[src/rtl/iir_pkg.sv]
// Shared constants, state encoding and saturation limits for the biquad cascade.
`default_nettype none

package iir_pkg;

    localparam int DEF_DATA_W = 16;
    localparam int DEF_COEF_W = 16;
    localparam int DEF_FRAC   = 14;
    localparam int DEF_NSEC   = 4;
    localparam int DEF_ACC_W  = 40;

    localparam logic [2:0] B0 = 3'd0;
    localparam logic [2:0] B1 = 3'd1;
    localparam logic [2:0] B2 = 3'd2;
    localparam logic [2:0] A1 = 3'd3;
    localparam logic [2:0] A2 = 3'd4;

    typedef enum logic [1:0] {
        IDLE = 2'd0,
        MAC  = 2'd1,
        WB   = 2'd2,
        OUT  = 2'd3
    } state_t;

    function automatic longint sat_hi(input int w);
        return (longint'(1) <<< (w - 1)) - 1;
    endfunction

    function automatic longint sat_lo(input int w);
        return -(longint'(1) <<< (w - 1));
    endfunction

endpackage

`default_nettype wire

[src/rtl/iir_round_sat.sv]
// Accumulator-to-sample conversion: optional round-half-up (IIR_ROUND_EN), shift by FRAC, clamp.
`default_nettype none

module iir_round_sat
    import iir_pkg::*;
#(
    parameter int ACC_W  = DEF_ACC_W,
    parameter int DATA_W = DEF_DATA_W,
    parameter int FRAC   = DEF_FRAC
) (
    input  logic signed [ACC_W-1:0]  acc,
    output logic signed [DATA_W-1:0] y,
    output logic                     sat
);

    localparam logic signed [ACC_W-1:0] HI = ACC_W'(sat_hi(DATA_W));
    localparam logic signed [ACC_W-1:0] LO = ACC_W'(sat_lo(DATA_W));

    logic signed [ACC_W-1:0] rounded;
    logic signed [ACC_W-1:0] shifted;

`ifdef IIR_ROUND_EN
    localparam logic signed [ACC_W-1:0] HALF = ACC_W'(1) <<< (FRAC - 1);
    assign rounded = acc + HALF;
`else
    assign rounded = acc;
`endif

    assign shifted = rounded >>> FRAC;

    always_comb begin
        sat = 1'b0;
        y   = shifted[DATA_W-1:0];
        if (shifted > HI) begin
            y   = HI[DATA_W-1:0];
            sat = 1'b1;
        end else if (shifted < LO) begin
            y   = LO[DATA_W-1:0];
            sat = 1'b1;
        end
    end

endmodule

`default_nettype wire

[src/rtl/iir_biquad_cascade.sv]
// NSEC direct-form-I biquads sharing one MAC; rounding mode selected by IIR_ROUND_EN.
`default_nettype none

module iir_biquad_cascade
    import iir_pkg::*;
#(
    parameter int DATA_W = DEF_DATA_W,
    parameter int COEF_W = DEF_COEF_W,
    parameter int FRAC   = DEF_FRAC,
    parameter int NSEC   = DEF_NSEC,
    parameter int ACC_W  = DEF_ACC_W,
    localparam int SEC_W = (NSEC > 1) ? $clog2(NSEC) : 1
) (
    input  logic                     clk,
    input  logic                     rst,
    input  logic                     in_valid,
    output logic                     in_ready,
    input  logic signed [DATA_W-1:0] x_in,
    output logic                     out_valid,
    input  logic                     out_ready,
    output logic signed [DATA_W-1:0] y_out,
    input  logic                     coef_we,
    input  logic [SEC_W-1:0]         coef_sec,
    input  logic [2:0]               coef_idx,
    input  logic signed [COEF_W-1:0] coef_wdata,
    input  logic                     state_clr,
    output logic                     sat_flag
);

    localparam int PROD_W = COEF_W + DATA_W;
    localparam logic signed [COEF_W-1:0] COEF_ONE = COEF_W'(1 << FRAC);

    state_t                    state;
    logic [SEC_W-1:0]          sec;
    logic [2:0]                tap;
    logic signed [ACC_W-1:0]   acc;
    logic signed [DATA_W-1:0]  xs;

    logic signed [COEF_W-1:0]  coef [NSEC][5];
    logic signed [DATA_W-1:0]  x1 [NSEC];
    logic signed [DATA_W-1:0]  x2 [NSEC];
    logic signed [DATA_W-1:0]  y1 [NSEC];
    logic signed [DATA_W-1:0]  y2 [NSEC];

    logic signed [DATA_W-1:0]  opnd;
    logic signed [COEF_W-1:0]  coef_sel;
    logic signed [PROD_W-1:0]  prod;
    logic signed [ACC_W-1:0]   acc_base;
    logic signed [ACC_W-1:0]   acc_sum;
    logic signed [DATA_W-1:0]  ys;
    logic                      ys_sat;
    logic                      sec_ok;

    always_comb begin
        opnd = xs;
        case (tap)
            B0:      opnd = xs;
            B1:      opnd = x1[sec];
            B2:      opnd = x2[sec];
            A1:      opnd = y1[sec];
            A2:      opnd = y2[sec];
            default: opnd = xs;
        endcase
    end

    assign coef_sel = coef[sec][tap];
    assign prod     = PROD_W'(coef_sel) * PROD_W'(opnd);
    // Tap 0 starts a fresh sum; feedback taps subtract.
    assign acc_base = (tap == B0) ? '0 : acc;
    assign acc_sum  = (tap >= A1) ? acc_base - ACC_W'(prod) : acc_base + ACC_W'(prod);
    assign sec_ok   = 32'(coef_sec) < NSEC;

    iir_round_sat #(
        .ACC_W  (ACC_W),
        .DATA_W (DATA_W),
        .FRAC   (FRAC)
    ) u_round_sat (
        .acc (acc),
        .y   (ys),
        .sat (ys_sat)
    );

    // Coefficients only change between samples.
    always_ff @(posedge clk or posedge rst) begin
        if (rst) begin
            for (int s = 0; s < NSEC; s++)
                for (int k = 0; k < 5; k++)
                    coef[s][k] <= (k == 0) ? COEF_ONE : '0;
        end else if (coef_we && state == IDLE && coef_idx <= A2 && sec_ok) begin
            coef[coef_sec][coef_idx] <= coef_wdata;
        end
    end

    always_ff @(posedge clk or posedge rst) begin
        if (rst) begin
            state     <= IDLE;
            in_ready  <= 1'b0;
            out_valid <= 1'b0;
            y_out     <= '0;
            sat_flag  <= 1'b0;
            sec       <= '0;
            tap       <= '0;
            acc       <= '0;
            xs        <= '0;
            for (int s = 0; s < NSEC; s++) begin
                x1[s] <= '0;
                x2[s] <= '0;
                y1[s] <= '0;
                y2[s] <= '0;
            end
        end else if (state_clr) begin
            state     <= IDLE;
            in_ready  <= 1'b1;
            out_valid <= 1'b0;
            sat_flag  <= 1'b0;
            sec       <= '0;
            tap       <= '0;
            for (int s = 0; s < NSEC; s++) begin
                x1[s] <= '0;
                x2[s] <= '0;
                y1[s] <= '0;
                y2[s] <= '0;
            end
        end else begin
            case (state)
                IDLE: begin
                    in_ready <= 1'b1;
                    if (in_valid && in_ready) begin
                        xs       <= x_in;
                        sec      <= '0;
                        tap      <= '0;
                        in_ready <= 1'b0;
                        state    <= MAC;
                    end
                end
                MAC: begin
                    acc <= acc_sum;
                    if (tap == A2) begin
                        tap   <= '0;
                        state <= WB;
                    end else begin
                        tap <= tap + 3'd1;
                    end
                end
                WB: begin
                    x2[sec] <= x1[sec];
                    x1[sec] <= xs;
                    y2[sec] <= y1[sec];
                    y1[sec] <= ys;
                    xs      <= ys;
                    if (ys_sat)
                        sat_flag <= 1'b1;
                    if (sec == SEC_W'(NSEC - 1)) begin
                        y_out     <= ys;
                        out_valid <= 1'b1;
                        state     <= OUT;
                    end else begin
                        sec   <= sec + 1'b1;
                        state <= MAC;
                    end
                end
                OUT: begin
                    if (out_ready) begin
                        out_valid <= 1'b0;
                        in_ready  <= 1'b1;
                        state     <= IDLE;
                    end
                end
                default: state <= IDLE;
            endcase
        end
    end

endmodule

`default_nettype wire
[config.mk]
export PLATFORM = ihp-sg13g2
export DESIGN_NAME = iir_biquad_cascade
export DESIGN_NICKNAME = d
export VERILOG_FILES = /design/src/rtl/iir_pkg.sv /design/src/rtl/iir_round_sat.sv /design/src/rtl/iir_biquad_cascade.sv
export SDC_FILE = /design/constraint.sdc
export NUM_CORES = 2
export LEC_CHECK = 0
export ABC_AREA = 1
export BUFFER_PORTS_ARGS = -buffer_cell sg13g2_buf_2
export CELL_PAD_IN_SITES_DETAIL_PLACEMENT = 1
export CELL_PAD_IN_SITES_GLOBAL_PLACEMENT = 1
export CORE_UTILIZATION = 36
export CTS_BUF_LIST = sg13g2_buf_4
export DETAILED_ROUTE_END_ITERATION = 10
export GPL_TIMING_DRIVEN = 1
export PLACE_DENSITY_LB_ADDON = 0.1
export SLEW_MARGIN = 20
export SYNTH_ARGS = -nofsm -noshare
export SYNTH_HDL_FRONTEND = slang
export SYNTH_HIERARCHICAL = 1
export SYNTH_SLANG_ARGS = --single-unit
export TNS_END_PERCENT = 100
[constraint.sdc]
create_clock -name clk -period 10.58 [get_ports clk]
set_input_delay 0 -clock clk [delete_from_list [all_inputs] [get_ports clk]]
set_output_delay 0 -clock clk [all_outputs]
set_load 0.1 [all_outputs]
; Word-level counts from Yosys, hierarchy flattened
; Cells that the tools add are included.
[totals]
out_inout_bits = 19
wordCells = 175
ff_bits = 658
input_bits = 43
[op_classes]
order_cmp = 11
n_reduce_logical = 24
n_eq_ne = 14
n_mux = 71
bitwise = 5
multipliers = 1
add_sub_neg = 4
[ops]
columns = cell, n
row1 = $mux W64, 8
row2 = $bwmux W320, 1
row3 = $bwmux W64, 4
row4 = $mux W16, 15
row5 = $mux W80, 3
row6 = $bmux W80 S2, 1
row7 = $demux W80 S2, 1
row8 = $bmux W16 S2, 4
row9 = $mux W40, 2
row10 = $pmux W16 S4, 1
row11 = $bmux W16 S3, 1
row12 = $demux W16 S3, 1
row13 = $add A40 B32 Y40, 1
row14 = $sub A40 B32 Y40, 1
row15 = $demux W16 S2, 1
row16 = $mul A16 B16 Y32, 1
row17 = $pmux W16 S2, 1
row18 = $gt A26 B16 Y1 const B, 1
row19 = $lt A26 B16 Y1 const B, 1
row20 = $mux W2, 8
row21 = $reduce_and A3 Y1, 5
row22 = $ne A3 B3 Y1 const B, 4
row23 = $reduce_bool A3 Y1, 4
row24 = $mux W1, 11
row25 = 28 further kinds, 49

; Longest topological paths before layout
[depth]
ltp_word = 10
depth_mapped = 82
depth_no_buf = 77

; Cells and area by module
; The synthesis kept the hierarchy.
[by_module_without_submodules]
columns = mod, cells_per_inst, n_inst, seq_area_each_um2, area_per_inst_um2
row1 = iir_biquad_cascade, 6127, 1, 32234.6, 82801.1
row2 = iir_round_sat, 51, 1, 0.0, 522.5

; Worst setup path before layout
; No wires, ideal clock.
[synth_timing]
path_type = reg-to-reg
startpoint = reg sec[1]
endpoint = reg acc[39]
path_slack_ps = 4747
t_arrival_ps = 5713
path_stages_with_launch = 66
setup_time_ps = 121
n_path_buf = 12
synth_period_minus_slack_ps = 5833
t_required_ps = 10459
cell_sequence = dfrbpq_1 -> buf_16 -> nor2_2 -> buf_8 -> buf_16 -> buf_16 -> buf_16 -> buf_16 -> buf_16 -> buf_16 -> a22oi_1 -> nand3_1 -> buf_2 -> a21oi_1 -> nand3_1 -> buf_8 -> inv_2 -> buf_4 -> [... 30 more ...] -> nor2_1 -> nand2_2 -> nand2_1 -> nor2b_2 -> nor2_2 -> buf_8 -> xnor2_1 -> nand4_1 -> nand2_2 -> nand3_1 -> nand2_2 -> nand3_1 -> nand2_2 -> nand3_1 -> nand2_1 -> nand2_2 -> nand2_2 -> a21oi_2
[synth_between]
elab_chain_cells = 10
word_cells_on_any_way = 24
cone_classes = add/sub (2) / mul (1) / mux (20) / bitwise (1)
[synth_lines]
columns = element, line_no
row1 = "start, declared", iir_biquad_cascade.sv:34  ; logic [SEC_W-1:0] sec;
row2 = "start signal, assigned", iir_biquad_cascade.sv:158  ; sec <= sec + 1'b1;
row3 = $not A2 Y3 (implied by the code) (*), -
row4 = $bmux W80 S2, iir_biquad_cascade.sv:66  ; assign coef_sel = coef[sec][tap];
row5 = $mux W80 (implied by the code) (2 in a row), iir_biquad_cascade.sv:66
row6 = $bmux W16 S3, iir_biquad_cascade.sv:66
row7 = $mux W16 (implied by the code) (2 in a row), iir_biquad_cascade.sv:66
row8 = $mul A16 B16 Y32 (*), iir_biquad_cascade.sv:67  ; assign prod = PROD_W'(coef_sel) * PROD_W'(opnd);
row9 = $add A40 B32 Y40 / $sub A40 B32 Y40 (equally long branches), iir_biquad_cascade.sv:70  ; assign acc_sum = (tap >= A1) ? acc_base - ACC_W'(prod) : acc_base + ACC_W'(prod);
row10 = $mux W40 (*), iir_biquad_cascade.sv:70
row11 = "end signal, assigned", iir_biquad_cascade.sv:137  ; acc <= acc_sum;
row12 = "end, declared", iir_biquad_cascade.sv:36  ; logic signed [ACC_W-1:0] acc;
; Mark *: on every way between the ends. The rest lies on a longest branch, timed or not. The select of a mux whose other input is x is not followed.
; A chain may end at the register's enable or synchronous reset.

; Final worst setup path
[layout_timing]
startpoint = reg sec[1]
endpoint = reg acc[38]
; Same word-level chain as after synthesis.

==> PnR_summary.wiki <==
{| class="wikitable"
! Metric !! Value
|-
| Final setup margin || 2.321 ns
|-
| Wire length per cell after detailed routing || 32.67 µm
|-
| Main combinational cell family by area after synthesis || simple AND/OR/NAND/NOR gates
|-
| Status || finished, violations left
|-
| Number of levels in the clock H-tree || 5
|-
| Grt ovf || 0
|-
| Count of state elements after synthesis || 658
|-
| Multiplexer area fraction after synthesis || 0%
|-
| Final cycle utilization of the critical path || 78.06%
|-
| Total buffers and inverters traversed by the critical path || 14
|-
| GR Util All Layers || 10.43%
|-
| Class of the most critical hold timing path || in -> reg
|-
| IO Count || 62
|-
| Most frequent cells after synthesis || sg13g2_nand2_1, sg13g2_o21ai_1, sg13g2_dfrbpq_1
|-
| Critical path start-end classification || reg -> reg
|-
| Crit path max-delay cell type || sg13g2_buf_1
|-
| Violations in the final reports || fanout limit
|-
| Number of setup violations in the final report || 0
|-
| Num Clock Sinks || 658
|-
| Simple-gate share of the synthesized area || 26.08%
|-
| Number of buffers created by CTS || 175
|-
| Starting density of the core || 36.41%
|-
| Port-buffer cells || 61
|-
| CP Data Arrival Time || 8.79 ns
|-
| Die Area || 266400 µm²
|-
| Setup total negative slack || 0 ns
|-
| Overall die height || 516.1 µm
|-
| Clk Latency, worst-skew pair || 0.66 ns
|-
| Compound-Gate Fraction of Synth Area || 14.50%
|-
| Clk_skew || 0.03870 ns
|-
| Fraction of final layout cells with drive strength greater than 1 || 8.605%
|-
| Floorplan Core Area || 228800 µm²
|-
| Antenna violations before repair || 2
|-
| Number of core rows || 126
|-
| Reg-to-reg endpoint || acc[38]
|-
| Horiz. Die Dim || 516.1 µm
|-
| CP Launch Point || sec[1]
|-
| Dominant register cell in the synthesized netlist || sg13g2_dfrbpq_1
|-
| Total wire length after detailed routing || 217100 µm
|-
| Slew HR || 61.89%
|-
| Worst Setup End Kind || flop
|-
| Library cell appearing most often on the critical path || sg13g2_nand2_2
|-
| Most frequent cell after synthesis || sg13g2_nand2_1
|-
| Final net count || 6625
|-
| Tap cells || 0
|-
| Max-cap violation count || 0
|-
| Post-layout minimum cycle time || 8.259 ns
|-
| Biggest area contributors in the synthesized netlist || sg13g2_dfrbpq_1, sg13g2_nand2_1, sg13g2_o21ai_1
|-
| Synth Instances || 6178
|-
| First-pass GRT wire length || 323100 µm
|-
| Depth of the worst register-to-register path || 69
|-
| Sequential-to-total area share from yosys stat || 38.69%
|-
| Area share of the largest cell type after synthesis || 38.69%
|-
| Highest net fanout along the worst path || 8
|-
| Placed Instances || 6320
|-
| Post-route antenna net violation count || 0
|-
| Slew at the pin closest to its max-slew limit || 0.9555 ns
|-
| Number of library cell types mapped by synthesis || 39
|-
| Vias per cell || 6.139
|-
| Kind of cell adding the most delay to the critical path || simple AND/OR/NAND/NOR gates
|-
| DP HPWL || 170600 µm
|-
| Clock tree root buffer cell || sg13g2_buf_4
|-
| Antenna fix cells || 0
|-
| Pins over their fanout limit || 1
|-
| Maximum clock rate || 121.1 MHz
|-
| Pre-CTS WS || 2.192 ns
|-
| Non-filler cells, final || 6647
|-
| Post-CTS setup-driven buffer insertion count || 0
|-
| Critical path startpoint category || flop
|-
| Clock tree from TritonCTS || built
|-
| Post-Syn Area || 83330 µm²
|-
| Maximum single-stage delay on the critical path || 0.37 ns
|-
| Via count of the first global-routing pass || 43686
|-
| DRC violations left || 0
|-
| Layout Area Growth over Synthesis || 3.179%
|-
| Number of iterations in the first detailed-routing pass || 7
|-
| Final hold violation count || 0
|-
| Final count of pins violating max slew || 0
|-
| Xor and xnor fraction of the mapped netlist area || 9.511%
|-
| Launch point of the worst hold path || coef_wdata[13]
|-
| CTS clock-pin slew for the worst setup and hold paths || 0.05 ns
|-
| Post-Synthesis Mean Instance Area || 13.49 µm²
|-
| Iteration-0 DRC count of the detailed router || 1828
|-
| Reg2Reg Launch Point || sec[1]
|-
| Setup repair after global routing missed its margin || false
|-
| Resize count post-CTS || 0
|-
| Count of synthesis-stage warnings from yosys || 4
|-
| Endpoint, Worst Hold || coef[253]
|-
| Deepest clock path buffer count || 4
|-
| Post-Syn Nets || 6221
|-
| Largest net degree at the start of global routing || 17
|-
| Cell depth of the worst hold path || 4
|-
| Required time reported for the critical path endpoint || 11.11 ns
|-
| Placer congestion estimate || 0.4690
|-
| Via count of the routed design || 40803
|-
| Flop2flop setup slack || 2.32 ns
|-
| Dominant cell type by area after synthesis || sg13g2_dfrbpq_1
|}
[cell families after synthesis]
kind of cell,after synthesis
AO/OA/AOI/OAI,1267
XOR/XNOR,546
buffers and inverters,1010
flip-flops,658
AND/OR/NAND/NOR,2697
[how the worst max path moves through the flow]
stage,slack (ns),end,cells after the start
6_report,2.32,acc[38],69
4_1_cts,2.18,acc[38],73
3_5_place_dp,2.19,acc[38],73
2_1_floorplan,4.75,acc[39],65
5_1_grt,1.30,acc[39],75
3_3_place_gp,2.36,acc[39],74
[state kept, by name, indices dropped and copies added (netlist names)]
| signal | count |
|---|---|
| in_ready | 1 |
| out_valid | 1 |
| state | 2 |
| x2 | 64 |
| acc | 40 |
| coef | 320 |
| sat_flag | 1 |
| sec | 2 |
| x1 | 64 |
| y_out | 16 |
| y2 | 64 |
| y1 | 64 |
| tap | 3 |
| xs | 16 |
[cells in the final DEF (no fill, tap or decap), types with 2 or more instances in the layout]
master / Yosys / routed
sg13g2_a21o_1: 36 / 36
sg13g2_a21oi_1: 290 / 290
sg13g2_a21oi_2: 9 / 9
sg13g2_a221oi_1: 4 / 4
sg13g2_a22oi_1: 216 / 216
sg13g2_and2_1: 38 / 38
sg13g2_and3_1: 2 / 2
sg13g2_buf_1: 245 / 503
sg13g2_buf_2: 25 / 63
sg13g2_buf_4: 48 / 177
sg13g2_dfrbpq_1: 658 / 658
sg13g2_dlygate4sd3_1: 0 / 85
sg13g2_inv_1: 537 / 584
sg13g2_inv_16: 2 / 2
sg13g2_inv_2: 30 / 47
sg13g2_inv_4: 12 / 13
sg13g2_inv_8: 5 / 5
sg13g2_nand2_1: 1355 / 1355
sg13g2_nand2_2: 182 / 182
sg13g2_nand2b_1: 119 / 119
sg13g2_nand2b_2: 13 / 13
sg13g2_nand3_1: 286 / 286
sg13g2_nand3b_1: 10 / 10
sg13g2_nand4_1: 4 / 4
sg13g2_nor2_1: 498 / 498
sg13g2_nor2_2: 37 / 37
sg13g2_nor2b_1: 102 / 102
sg13g2_nor2b_2: 19 / 19
sg13g2_nor3_1: 18 / 18
sg13g2_nor3_2: 2 / 2
sg13g2_nor4_1: 3 / 3
sg13g2_o21ai_1: 712 / 712
sg13g2_or2_1: 5 / 5
sg13g2_or2_2: 2 / 2
sg13g2_xnor2_1: 321 / 321
sg13g2_xor2_1: 225 / 225
[per-stage QoR]
| step | util [%] | hold WS, ns | cell area [µm²] |
|---|---|---|---|
| after global routing | 37.57 | 0.009898 | 85980 |
| after floorplan | - | 0.1607 | 83330 |
| after global placement | 35.67 | 0.2162 | 81640 |
| final | 37.57 | 0.1023 | 85980 |
| after CTS | 37.55 | 0.01172 | 85930 |
| after detailed placement | 35.67 | 0.2177 | 81640 |
[what timing repair did]
action                                  4_1_cts  5_1_grt
endpoints found under the setup margin        0        0
endpoints found under the hold margin       379       13
hold buffers                                 82        3
[worst register-to-register path, delay by kind of cell, from the launching register on]
kind / cells / stage delay [ns]
DFF: 1 / 0.22
xor gates and xnor gates: 10 / 1.59
and+or+nand+nor: 42 / 3.34
buffers and inverters: 14 / 2.75
AOI/OAI and AO/OA: 3 / 0.26
[cell type report]
cell class                 count  area (µm²)
clock buffer                 177        2569
sequential                   658       32230
timing repair buffer         651        5610
clock inverter                65       388.3
inverter                     586        3433
fill                       16956      142900
multi-input combinational   4510       41750
[metal layers]
layer	part of all wire [%]	track usage, %	vias to the layer above	wire, µm
Metal4	1.4	0.1284	2	2936
Metal2	52	24.05	19395	112300
Metal5	0.011	0	-	24
Metal3	47	17.99	361	101900
Metal1	-	-	21045	-
Power is not shown: default switching activity piles up to over one toggle a cycle in this logic, so the estimate is an artifact.
